$ cat src/rtl/dds_sweep_pkg.sv
// Shared constants for the DDS frequency sweep controller: FSM state
// encoding, sweep mode codes and default widths.
package dds_sweep_pkg;

  localparam int FREQ_BIT_DEF  = 26;
  localparam int DWELL_BIT_DEF = 24;

  // Sweep FSM states
  localparam logic [1:0] ST_IDLE  = 2'd0;
  localparam logic [1:0] ST_SWEEP = 2'd1;
  localparam logic [1:0] ST_DONE  = 2'd2;

  // Sweep modes; code 3 is reserved and behaves as single
  localparam logic [1:0] MODE_SINGLE = 2'd0;
  localparam logic [1:0] MODE_SAW    = 2'd1;
  localparam logic [1:0] MODE_TRI    = 2'd2;

endpackage

$ cat src/rtl/dds_dwell_timer.sv
// Loadable dwell down-counter. A load of D (D >= 1) makes expire pulse on
// the D-th cycle after the load edge. A load in the expiring cycle restarts
// the count seamlessly. The counter idles at zero, where expire stays low.
module dds_dwell_timer
  import dds_sweep_pkg::*;
#(
  parameter int DWELL_BIT = DWELL_BIT_DEF
) (
  input  logic                 clk,
  input  logic                 rst_n,
  input  logic                 clear,
  input  logic                 load,
  input  logic [DWELL_BIT-1:0] load_val,
  output logic                 expire
);

  logic [DWELL_BIT-1:0] cnt;

  assign expire = (cnt == DWELL_BIT'(1));

  // Count down once per cycle; clear wins over load, load wins over counting.
  always_ff @(posedge clk or negedge rst_n) begin
    if (!rst_n) begin
      cnt <= '0;
    end else if (clear) begin
      cnt <= '0;
    end else if (load) begin
      cnt <= load_val;
    end else if (cnt != '0) begin
      cnt <= cnt - DWELL_BIT'(1);
    end
  end

endmodule

$ cat src/rtl/dds_sweep_ctrl.sv
// Frequency sweep controller feeding the DDS core. It steps freq_ctrl from
// f_start toward f_stop in f_step increments and holds each point for the
// dwell time. Single, sawtooth and triangle sweeps are supported. Each step
// and each endpoint is clamped so the endpoint is always presented exactly
// once per pass.
//
// Request semantics: start is a one-cycle request that is accepted only
// when the FSM is IDLE. Outside IDLE it is dropped with no side effect.
// stop_req is accepted in every state and always wins over start. Both are
// sampled on the rising sclk edge, and the response is visible on the
// outputs in the following cycle.
module dds_sweep_ctrl
  import dds_sweep_pkg::*;
#(
  parameter int FREQ_BIT  = FREQ_BIT_DEF,
  parameter int DWELL_BIT = DWELL_BIT_DEF
) (
  input  logic                 sclk,
  input  logic                 rst_n,
  input  logic                 start,
  input  logic                 stop_req,
  input  logic [1:0]           mode,
  input  logic [FREQ_BIT-1:0]  f_start,
  input  logic [FREQ_BIT-1:0]  f_stop,
  input  logic [FREQ_BIT-1:0]  f_step,
  input  logic [DWELL_BIT-1:0] dwell,
  output logic [FREQ_BIT-1:0]  freq_ctrl,
  output logic                 dds_en,
  output logic                 sweep_busy,
  output logic                 step_strobe,
  output logic                 sweep_done,
  output logic [1:0]           state_dbg
);

  logic [1:0]           state;
  logic [1:0]           cfg_mode;
  logic [FREQ_BIT-1:0]  cfg_start;
  logic [FREQ_BIT-1:0]  cfg_stop;
  logic [FREQ_BIT-1:0]  cfg_step;
  logic [DWELL_BIT-1:0] cfg_dwell;
  logic                 cfg_up;     // f_stop above f_start
  logic                 cfg_degen;  // zero step or zero span: one point only
  logic                 fwd;        // current pass heads toward f_stop

  logic [DWELL_BIT-1:0] dwell_eff;
  logic [FREQ_BIT-1:0]  cur_tgt;
  logic                 cur_up;
  logic                 at_target;
  logic                 end_sweep;
  logic [FREQ_BIT-1:0]  nxt_freq;
  logic                 nxt_fwd;
  logic                 start_ok;
  logic                 step_go;
  logic                 expire;

  assign state_dbg = state;

  // One step toward tgt, computed one bit wider so that overflow and
  // underflow both clamp to the target instead of wrapping.
  function automatic logic [FREQ_BIT-1:0] step_clamp(
    input logic [FREQ_BIT-1:0] cur,
    input logic [FREQ_BIT-1:0] stp,
    input logic [FREQ_BIT-1:0] tgt,
    input logic                up
  );
    logic [FREQ_BIT:0] r;
    if (up) begin
      r = {1'b0, cur} + {1'b0, stp};
      step_clamp = (r >= {1'b0, tgt}) ? tgt : r[FREQ_BIT-1:0];
    end else begin
      r = {1'b0, cur} - {1'b0, stp};
      step_clamp = (r[FREQ_BIT] || (r[FREQ_BIT-1:0] <= tgt)) ? tgt : r[FREQ_BIT-1:0];
    end
  endfunction

  assign dwell_eff = (dwell == '0) ? DWELL_BIT'(1) : dwell;
  assign start_ok  = (state == ST_IDLE) && start && !stop_req;
  assign step_go   = (state == ST_SWEEP) && expire && !stop_req && !end_sweep;

  // Decide the next frequency point and whether the sweep ends at this expiry.
  always_comb begin
    cur_tgt   = fwd ? cfg_stop : cfg_start;
    cur_up    = fwd ? cfg_up : ~cfg_up;
    at_target = (freq_ctrl == cur_tgt);
    end_sweep = cfg_degen ||
                (at_target && (cfg_mode != MODE_SAW) && (cfg_mode != MODE_TRI));
    nxt_freq  = step_clamp(freq_ctrl, cfg_step, cur_tgt, cur_up);
    nxt_fwd   = fwd;
    if (at_target && (cfg_mode == MODE_SAW)) begin
      nxt_freq = cfg_start;
    end else if (at_target && (cfg_mode == MODE_TRI)) begin
      // Leave the endpoint toward the opposite end without repeating it.
      nxt_fwd  = ~fwd;
      nxt_freq = step_clamp(freq_ctrl, cfg_step, fwd ? cfg_start : cfg_stop, ~cur_up);
    end
  end

  dds_dwell_timer #(
    .DWELL_BIT (DWELL_BIT)
  ) u_dwell_timer (
    .clk      (sclk),
    .rst_n    (rst_n),
    .clear    (stop_req),
    .load     (start_ok | step_go),
    .load_val (start_ok ? dwell_eff : cfg_dwell),
    .expire   (expire)
  );

  // Sweep FSM, captured configuration and registered outputs.
  always_ff @(posedge sclk or negedge rst_n) begin
    if (!rst_n) begin
      state       <= ST_IDLE;
      cfg_mode    <= '0;
      cfg_start   <= '0;
      cfg_stop    <= '0;
      cfg_step    <= '0;
      cfg_dwell   <= '0;
      cfg_up      <= 1'b0;
      cfg_degen   <= 1'b0;
      fwd         <= 1'b0;
      freq_ctrl   <= '0;
      dds_en      <= 1'b0;
      sweep_busy  <= 1'b0;
      step_strobe <= 1'b0;
      sweep_done  <= 1'b0;
    end else begin
      step_strobe <= 1'b0;
      sweep_done  <= 1'b0;
      if (stop_req) begin
        state      <= ST_IDLE;
        dds_en     <= 1'b0;
        sweep_busy <= 1'b0;
      end else begin
        case (state)
          ST_IDLE: begin
            if (start) begin
              cfg_mode    <= mode;
              cfg_start   <= f_start;
              cfg_stop    <= f_stop;
              cfg_step    <= f_step;
              cfg_dwell   <= dwell_eff;
              cfg_up      <= (f_stop > f_start);
              cfg_degen   <= (f_step == '0) || (f_start == f_stop);
              fwd         <= 1'b1;
              freq_ctrl   <= f_start;
              dds_en      <= 1'b1;
              sweep_busy  <= 1'b1;
              step_strobe <= 1'b1;
              state       <= ST_SWEEP;
            end
          end
          ST_SWEEP: begin
            if (expire) begin
              if (end_sweep) begin
                state      <= ST_DONE;
                sweep_busy <= 1'b0;
                sweep_done <= 1'b1;
              end else begin
                freq_ctrl   <= nxt_freq;
                fwd         <= nxt_fwd;
                step_strobe <= 1'b1;
              end
            end
          end
          ST_DONE: begin
            state <= ST_IDLE;
          end
          default: begin
            state <= ST_IDLE;
          end
        endcase
      end
    end
  end

endmodule

$ cat config.mk
export PLATFORM = ihp-sg13g2
export DESIGN_NAME = dds_sweep_ctrl
export DESIGN_NICKNAME = d
export VERILOG_FILES = /design/src/rtl/dds_sweep_pkg.sv /design/src/rtl/dds_dwell_timer.sv /design/src/rtl/dds_sweep_ctrl.sv
export SDC_FILE = /design/constraint.sdc
export NUM_CORES = 1
export LEC_CHECK = 0
export ABC_AREA = 1
export BUFFER_PORTS_ARGS = -buffer_cell sg13g2_buf_4
export CORE_MARGIN = 20
export CORE_UTILIZATION = 35
export CTS_BUF_LIST = sg13g2_buf_4
export CTS_CLUSTER_DIAMETER = 150
export DETAILED_ROUTE_END_ITERATION = 12
export PLACE_DENSITY = 0.5
export RECOVER_POWER = 25
export SYNTH_ARGS = -nofsm -noshare
export SYNTH_HDL_FRONTEND = slang
export SYNTH_SLANG_ARGS = --single-unit
$ cat constraint.sdc
create_clock -name sclk -period 4.1 [get_ports sclk]
set_clock_uncertainty 0.15 [all_clocks]
set_input_delay 0.82 -clock sclk [delete_from_list [all_inputs] [get_ports sclk]]
set_output_delay 0.82 -clock sclk [all_outputs]
set_load 0.02 [all_outputs]
==> results by group, run 1 <==
Status
  • Status: finished, violations left
  • Violated checks: max-fanout violations

Logic synthesis
  • Syn nets: 2,565
  • Register area share after synthesis: 28.6%
  • Synth top area cells: dfrbpq_1 29%, nand2_1 14%, nor2_1 7.1%, a21oi_1 6.5%, nand3_1 6.2%
  • Cell area after synthesis: 27,900 um^2
  • Count of cell types in the netlist: 36
  • Synth top area share: 28.6%
  • Synth Warn #: 1
  • FF+latch count, synth: 163
  • Synth area leader: dfrbpq_1
  • Mapped Cells: 2,457
  • Mean post-synth cell area: 11.4 um^2

Drt
  • Metal4 WL post-DR: 3680 um
  • Routed Metal2 length: 39,500 um
  • Wire per inst: 28.6 um
  • DRC Markers: 0
  • DR iter-0 viols: 946
  • DR pass1 iterations: 5
  • Final WL: 78,800 um
  • Via Count: 16,785
  • Drt via density: 6.09
  • Antenna Violating Nets Remaining: 0
  • Metal3 wire length: 35,600 um

Layout
  • Final Non-Filler Cells: 2,754
  • Most frequent cells in the layout: 505 x nand2_1, 311 x inv_1, 262 x nor2_1
  • NumNets Final: 2,861
  • Fin util: 39.9%
  • Area Growth Syn to Fin: 12.6%
  • Most common cell after layout, fill and taps aside: nand2_1
  • Ant diodes: 0
  • Share of cells above drive strength 1: 16.1%

Worst hold path
  • Worst Hold End: cfg_dwell[9]
  • Worst Hold Class: register to register
  • WHS Path Cells: 2
  • HP Start: cfg_dwell[9]

Timing
  • RSZ-0062 raised after global routing: true
  • Fmax achieved: 255 MHz
  • Tcrit/Tclk final: 95.7%
  • Slew margin rel.: 75.3%
  • Worst Tran Pin Value: 0.620 ns
  • Hold slack: 0.161 ns
  • Pins over their slew limit: 0
  • Max-fanout violation count: 1
  • Final setup fails: 0
  • Final min period: 3.92 ns
  • Final Hold Viols: 0
  • Setup TNS: 0 ns

Floorplan
  • Tapcell count: 0
  • Top-Level Pins: 140
  • Num rows: 74
  • Initial Utilization: 35.4%
  • Die width: 323 um
  • Core box area: 78,900 um^2
  • Die Y: 323 um
  • Die area: 104,000 um^2

Worst setup path
  • CP Depth: 39
  • Critical Path Fanout Max: 7
  • CP required: 4.26 ns
  • WS Path Type: register to register
  • Reg2Reg Depth: 39
  • Setup crit end kind: register
  • Crit path DAT: 4.09 ns
  • Slowest-stage cell, CP: dfrbpq_2
  • Top Family by Delay on Critical Path: simple AND/OR/NAND/NOR gates
  • Critical Path Source Type: register
  • Crit path top cell by count: nand2_2
  • Buf+Inv Stages, Crit Path: 3
  • Setup slack, reg-to-reg: 0.18 ns
  • Reg-to-reg endpoint: freq_ctrl[3]
  • Worst path max stage delay: 0.23 ns
  • Worst R2R Start: freq_ctrl[1]

Global route
  • Largest net degree at the start of global routing: 17
  • First-pass GRT wire length: 116,000 um
  • Initial antenna violation count: 1
  • GRT Resource Usage Total: 9.77%
  • GR Overflow Total: 0
  • Number of global-route vias before repair: 16,390

Pwr
  • Leak: 3070 nW
  • Power per cell area: 319 nW/um^2
  • Peak supply drop: 0.00931 V

Clock network
  • Clock Latency Late Sink: 0.45 ns
  • CTS tree: done
  • CTS sink count: 163
  • Clock root buffer: buf_4
  • H-tree lvl count: 5
  • TritonCTS Buffers: 49
  • Clock transition at the registers of the reported paths: 0.06 ns
  • CTS max path bufs: 3

Place
  • Post-Place Cells: 2,626
  • Final RePlAce weighted congestion: 0.518
  • PortBufs: 139
  • HPWL Detailed: 64,600 um

Job
  • Max-cap violations: 0
## power breakdown
part / switching (W) / total, W / internal, W
clock: 0.000449 / 0.000891 / 0.000440
combinational: 0.00396 / 0.00638 / 0.00242
sequential: 0.000198 / 0.00275 / 0.00255
## cell families (layout without fill, tap and decap cells)
logic type	after synthesis	after routing	synth area share, %
and+or+nand+nor	1255	1255	36.6
buffers and inverters	494	791	13.8
AOI/OAI and AO/OA	449	449	15.7
DFF	163	163	28.6
xor gates and xnor gates	72	72	3.74
muxes	24	24	1.56
## metal layers
metal	share of wire [%]	track usage, %	vias up
Metal5	0.017	0	-
Metal4	4.7	0.169	4
Metal3	45	16.2	484
Metal2	50	23.5	7731
Metal1	-	-	8566
## repair_timing
item,in CTS,in global routing
gates resized for setup,0,121
endpoints found under the setup margin,0,26
setup buffers,0,76
hold buffers,0,0
## flip-flops by register name, indices dropped and copies added, names as in the netlist
register           count
state_dbg              2
dds_en                 1
cfg_stop              26
cfg_up                 1
u_dwell_timer.cnt     24
cfg_start             26
cfg_degen              1
step_strobe            1
cfg_step              26
freq_ctrl             26
fwd                    1
cfg_mode               2
sweep_busy             1
cfg_dwell             24
sweep_done             1
## worst min-delay path, stage by stage, from the launching register on
cell and delay (ns):
dfrbpq_1 0.17, nor2_1 0.06, a21oi_1 0.04
## area by class of cell
class	count	area [um^2]
inverter	322	1820
fill	5344	47500
timing repair buffer	417	4500
clock inverter	3	16.3
multi-input combinational	1800	16400
sequential	163	8000
clock buffer	49	711
## cell usage after synthesis, drive strengths merged
cell,n
nor3,49
o21ai,147
a221oi,8
nand3,192
a21o,36
xnor2,61
xor2,11
nand2b,31
nand3b,4
nor4,21
buf,169
dlygate4sd2,2
and3,6
nor2b,22
nor2,287
nand4,20
a21oi,211
mux2,24
inv,322
and2,5
nand2,618
dfrbpq,163
dlygate4sd1,1
a22oi,47
## through the flow
step           instance area (um^2)  setup WS, ns  total power, W
2_1_floorplan                 27900         0.782         0.00694
3_3_place_gp                  29600        0.0829         0.00842
3_5_place_dp                  29600        0.0349         0.00844
4_1_cts                       30300      0.000379         0.00935
5_1_grt                       31500        -0.117          0.0108
6_report                      31500         0.178          0.0100
## how the worst max path moves through the flow
stage                  from            end  slack (ns)
3_5_place_dp   freq_ctrl[1]   freq_ctrl[0]        0.03
2_1_floorplan  freq_ctrl[1]   freq_ctrl[5]        0.78
4_1_cts        freq_ctrl[1]   freq_ctrl[0]      0.0004
6_report       freq_ctrl[1]   freq_ctrl[3]        0.18
5_1_grt        freq_ctrl[1]  freq_ctrl[16]       -0.12
3_3_place_gp   freq_ctrl[1]   freq_ctrl[0]        0.08
Power figures use the tool's default switching activity.
==> run 2: changes to the inputs <==
- CORE_UTILIZATION: 35 -> 40
- PLACE_DENSITY: 0.5 -> 0.56
==> results by group, run 2 (synthesis results as in run 1) <==
Drt
  • Metal3 wire length: 34,000 um (was 35,600 um)
  • Top routing layer in use: Metal5 (unchanged)
  • Final WL: 76,300 um (was 78,800 um)
  • Routed Metal2 length: 38,800 um (was 39,500 um)
  • Wire per inst: 27.9 um (was 28.6 um)
  • DRC Markers: 0 (unchanged)
  • Antenna Violating Nets Remaining: 0 (unchanged)
  • DR iter-0 viols: 947 (was 946)
  • Via Count: 16,822 (was 16,785)
  • Metal4 WL post-DR: 3480 um (was 3680 um)
  • DR pass1 iterations: 5 (unchanged)
  • Drt via density: 6.14 (was 6.09)

Pwr
  • Leak: 2450 nW (was 3070 nW)
  • Clock share of power: 8.7% (was 8.9%)
  • Total power: 0.00990 W (was 0.0100 W)
  • Peak supply drop: 0.0104 V (was 0.00931 V)
  • NetSw: 0.00451 W (was 0.00461 W)
  • Sw frac: 45.6% (was 45.9%)
  • Pint: 0.00539 W (was 0.00542 W)
  • Power per cell area: 317 nW/um^2 (was 319 nW/um^2)
  • Flop pwr share: 27.9% (was 27.4%)
  • Combinational fraction of design power: 63.4% (was 63.7%)

Timing
  • Worst setup margin: 0.199 ns (was 0.178 ns)
  • Final min period: 3.90 ns (was 3.92 ns)
  • Final setup fails: 0 (unchanged)
  • Tcrit/Tclk final: 95.1% (was 95.7%)
  • Worst Tran Pin Value: 0.624 ns (was 0.620 ns)
  • Slew margin rel.: 75.1% (was 75.3%)
  • RSZ-0062 raised after global routing: true (unchanged)
  • Fmax achieved: 256 MHz (was 255 MHz)
  • Final Hold Viols: 0 (unchanged)
  • Pins over their slew limit: 0 (unchanged)
  • Max-fanout violation count: 1 (unchanged)
  • Setup TNS: 0 ns (unchanged)

Layout
  • Area Growth Syn to Fin: 11.9% (was 12.6%)
  • Final Non-Filler Cells: 2,739 (was 2,754)
  • Most frequent cells in the layout: 514 x nand2_1, 310 x inv_1, 261 x nor2_1 (was 505 x nand2_1, 311 x inv_1, 262 x nor2_1)
  • NumNets Final: 2,846 (was 2,861)
  • Fillers: 4,509 (was 5,344)
  • Fin util: 45.4% (was 39.9%)
  • Ant diodes: 0 (unchanged)
  • Most common cell after layout, fill and taps aside: nand2_1 (unchanged)
  • Share of cells above drive strength 1: 15.6% (was 16.1%)

Global route
  • Largest net degree at the start of global routing: 17 (unchanged)
  • GR Overflow Total: 0 (unchanged)
  • GRT Resource Usage Total: 10.5% (was 9.77%)
  • First-pass GRT wire length: 113,000 um (was 116,000 um)
  • Initial antenna violation count: 0 (was 1)
  • Number of global-route vias before repair: 16,360 (was 16,390)

Floorplan
  • Die width: 304 um (was 323 um)
  • Num rows: 69 (was 74)
  • Initial Utilization: 40.6% (was 35.4%)
  • Die area: 92,600 um^2 (was 104,000 um^2)
  • Core box area: 68,900 um^2 (was 78,900 um^2)
  • Die Y: 304 um (was 323 um)
  • Top-Level Pins: 140 (unchanged)
  • Tapcell count: 0 (unchanged)

Worst setup path
  • Setup crit end kind: register (unchanged)
  • Crit path DAT: 4.06 ns (was 4.09 ns)
  • CP required: 4.26 ns (about the same)
  • Worst path max stage delay: 0.22 ns (was 0.23 ns)
  • WS Path Type: register to register (unchanged)
  • Critical Path Source Type: register (unchanged)
  • Crit path top cell by count: nand2_2 (unchanged)
  • Critical Path Fanout Max: 7 (unchanged)
  • Slowest-stage cell, CP: dfrbpq_2 (unchanged)

Clock network
  • CTS max path bufs: 3 (unchanged)
  • CTS tree: done (unchanged)
  • CTS sink count: 163 (unchanged)
  • Clock transition at the registers of the reported paths: 0.05 ns (was 0.06 ns)
  • TritonCTS Buffers: 49 (unchanged)
  • Clock Latency Late Sink: 0.43 ns (was 0.45 ns)
  • CTS Hold Bufs: 0 (unchanged)
  • H-tree lvl count: 5 (unchanged)
  • Clock root buffer: buf_4 (unchanged)

Status
  • Status: finished, violations left (unchanged)
  • Violated checks: max-fanout violations (unchanged)

Place
  • Pre-CTS setup slack: 0.00585 ns (was 0.0349 ns)
  • HPWL Detailed: 63,600 um (was 64,600 um)
  • Post-Place Cells: 2,626 (unchanged)
  • Final RePlAce weighted congestion: 0.530 (was 0.518)
  • PortBufs: 139 (unchanged)

Job
  • Max-cap violations: 0 (unchanged)

Worst hold path
  • Worst Hold Class: register to register (unchanged)
-- run 2: worst paths after layout --
kind | startpoint | end | slack [ns] | depth (start not counted)
min | cfg_dwell[6] | cfg_dwell[6] | 0.16 | 2
min reg2reg | cfg_dwell[6] | cfg_dwell[6] | 0.16 | 2
max reg2reg | freq_ctrl[1] | freq_ctrl[7] | 0.20 | 46
max in group asynchronous | rst_n | cfg_step[19] | 2.28 | 5
max | freq_ctrl[1] | freq_ctrl[7] | 0.20 | 46
min in group asynchronous | rst_n | cfg_dwell[20] | 0.67 | 1
-- run 2: stage by stage --
step | hold slack (ns) | area, um^2
floorplan | 0.129 | 27900
global placement | 0.135 | 29600
detailed placement | 0.146 | 29600
CTS | 0.157 | 30300
global route | 0.167 | 31300
finish | 0.159 | 31300
-- run 2: what timing repair did --
action,in CTS,in global routing
pin swaps,0,50
setup buffers,1,61
resized for setup,1,107
setup endpoints to repair,2,26
-- run 2: final cells by class --
type | count | area, um^2 | area share (%)
clock inverters | 3 | 16.3 | 0.0522
multi-input cells | 1800 | 16400 | 52.3
repair buffers | 402 | 4360 | 13.9
clock buffers | 49 | 711 | 2.28
flip-flops and latches | 163 | 8000 | 25.6
inverters | 322 | 1810 | 5.80
-- run 2: layer usage --
metal | vias to the layer above | global-route usage, %
Metal1 | 8536 | -
Metal2 | 7797 | 25.6
Metal3 | 485 | 17.0
Metal4 | 4 | 0.358
Metal5 | - | 0
-- run 2: power groups by stage --
stage / logic [W] / registers (W) / clock network [W]
2_1_floorplan: 0.00423 / 0.00271 / 0
3_3_place_gp: 0.00560 / 0.00277 / 0
3_5_place_dp: 0.00562 / 0.00278 / 0
4_1_cts: 0.00565 / 0.00276 / 0.000871
5_1_grt: 0.00690 / 0.00279 / 0.000940
6_report: 0.00628 / 0.00276 / 0.000862
-- run 2: critical path: cells and delay by family, from the launching register on --
family	cells	cell delay (ns)
buf+inv	3	0.32
xor+xnor	2	0.31
compound gates	4	0.33
simple gates	37	2.45
flops	1	0.22
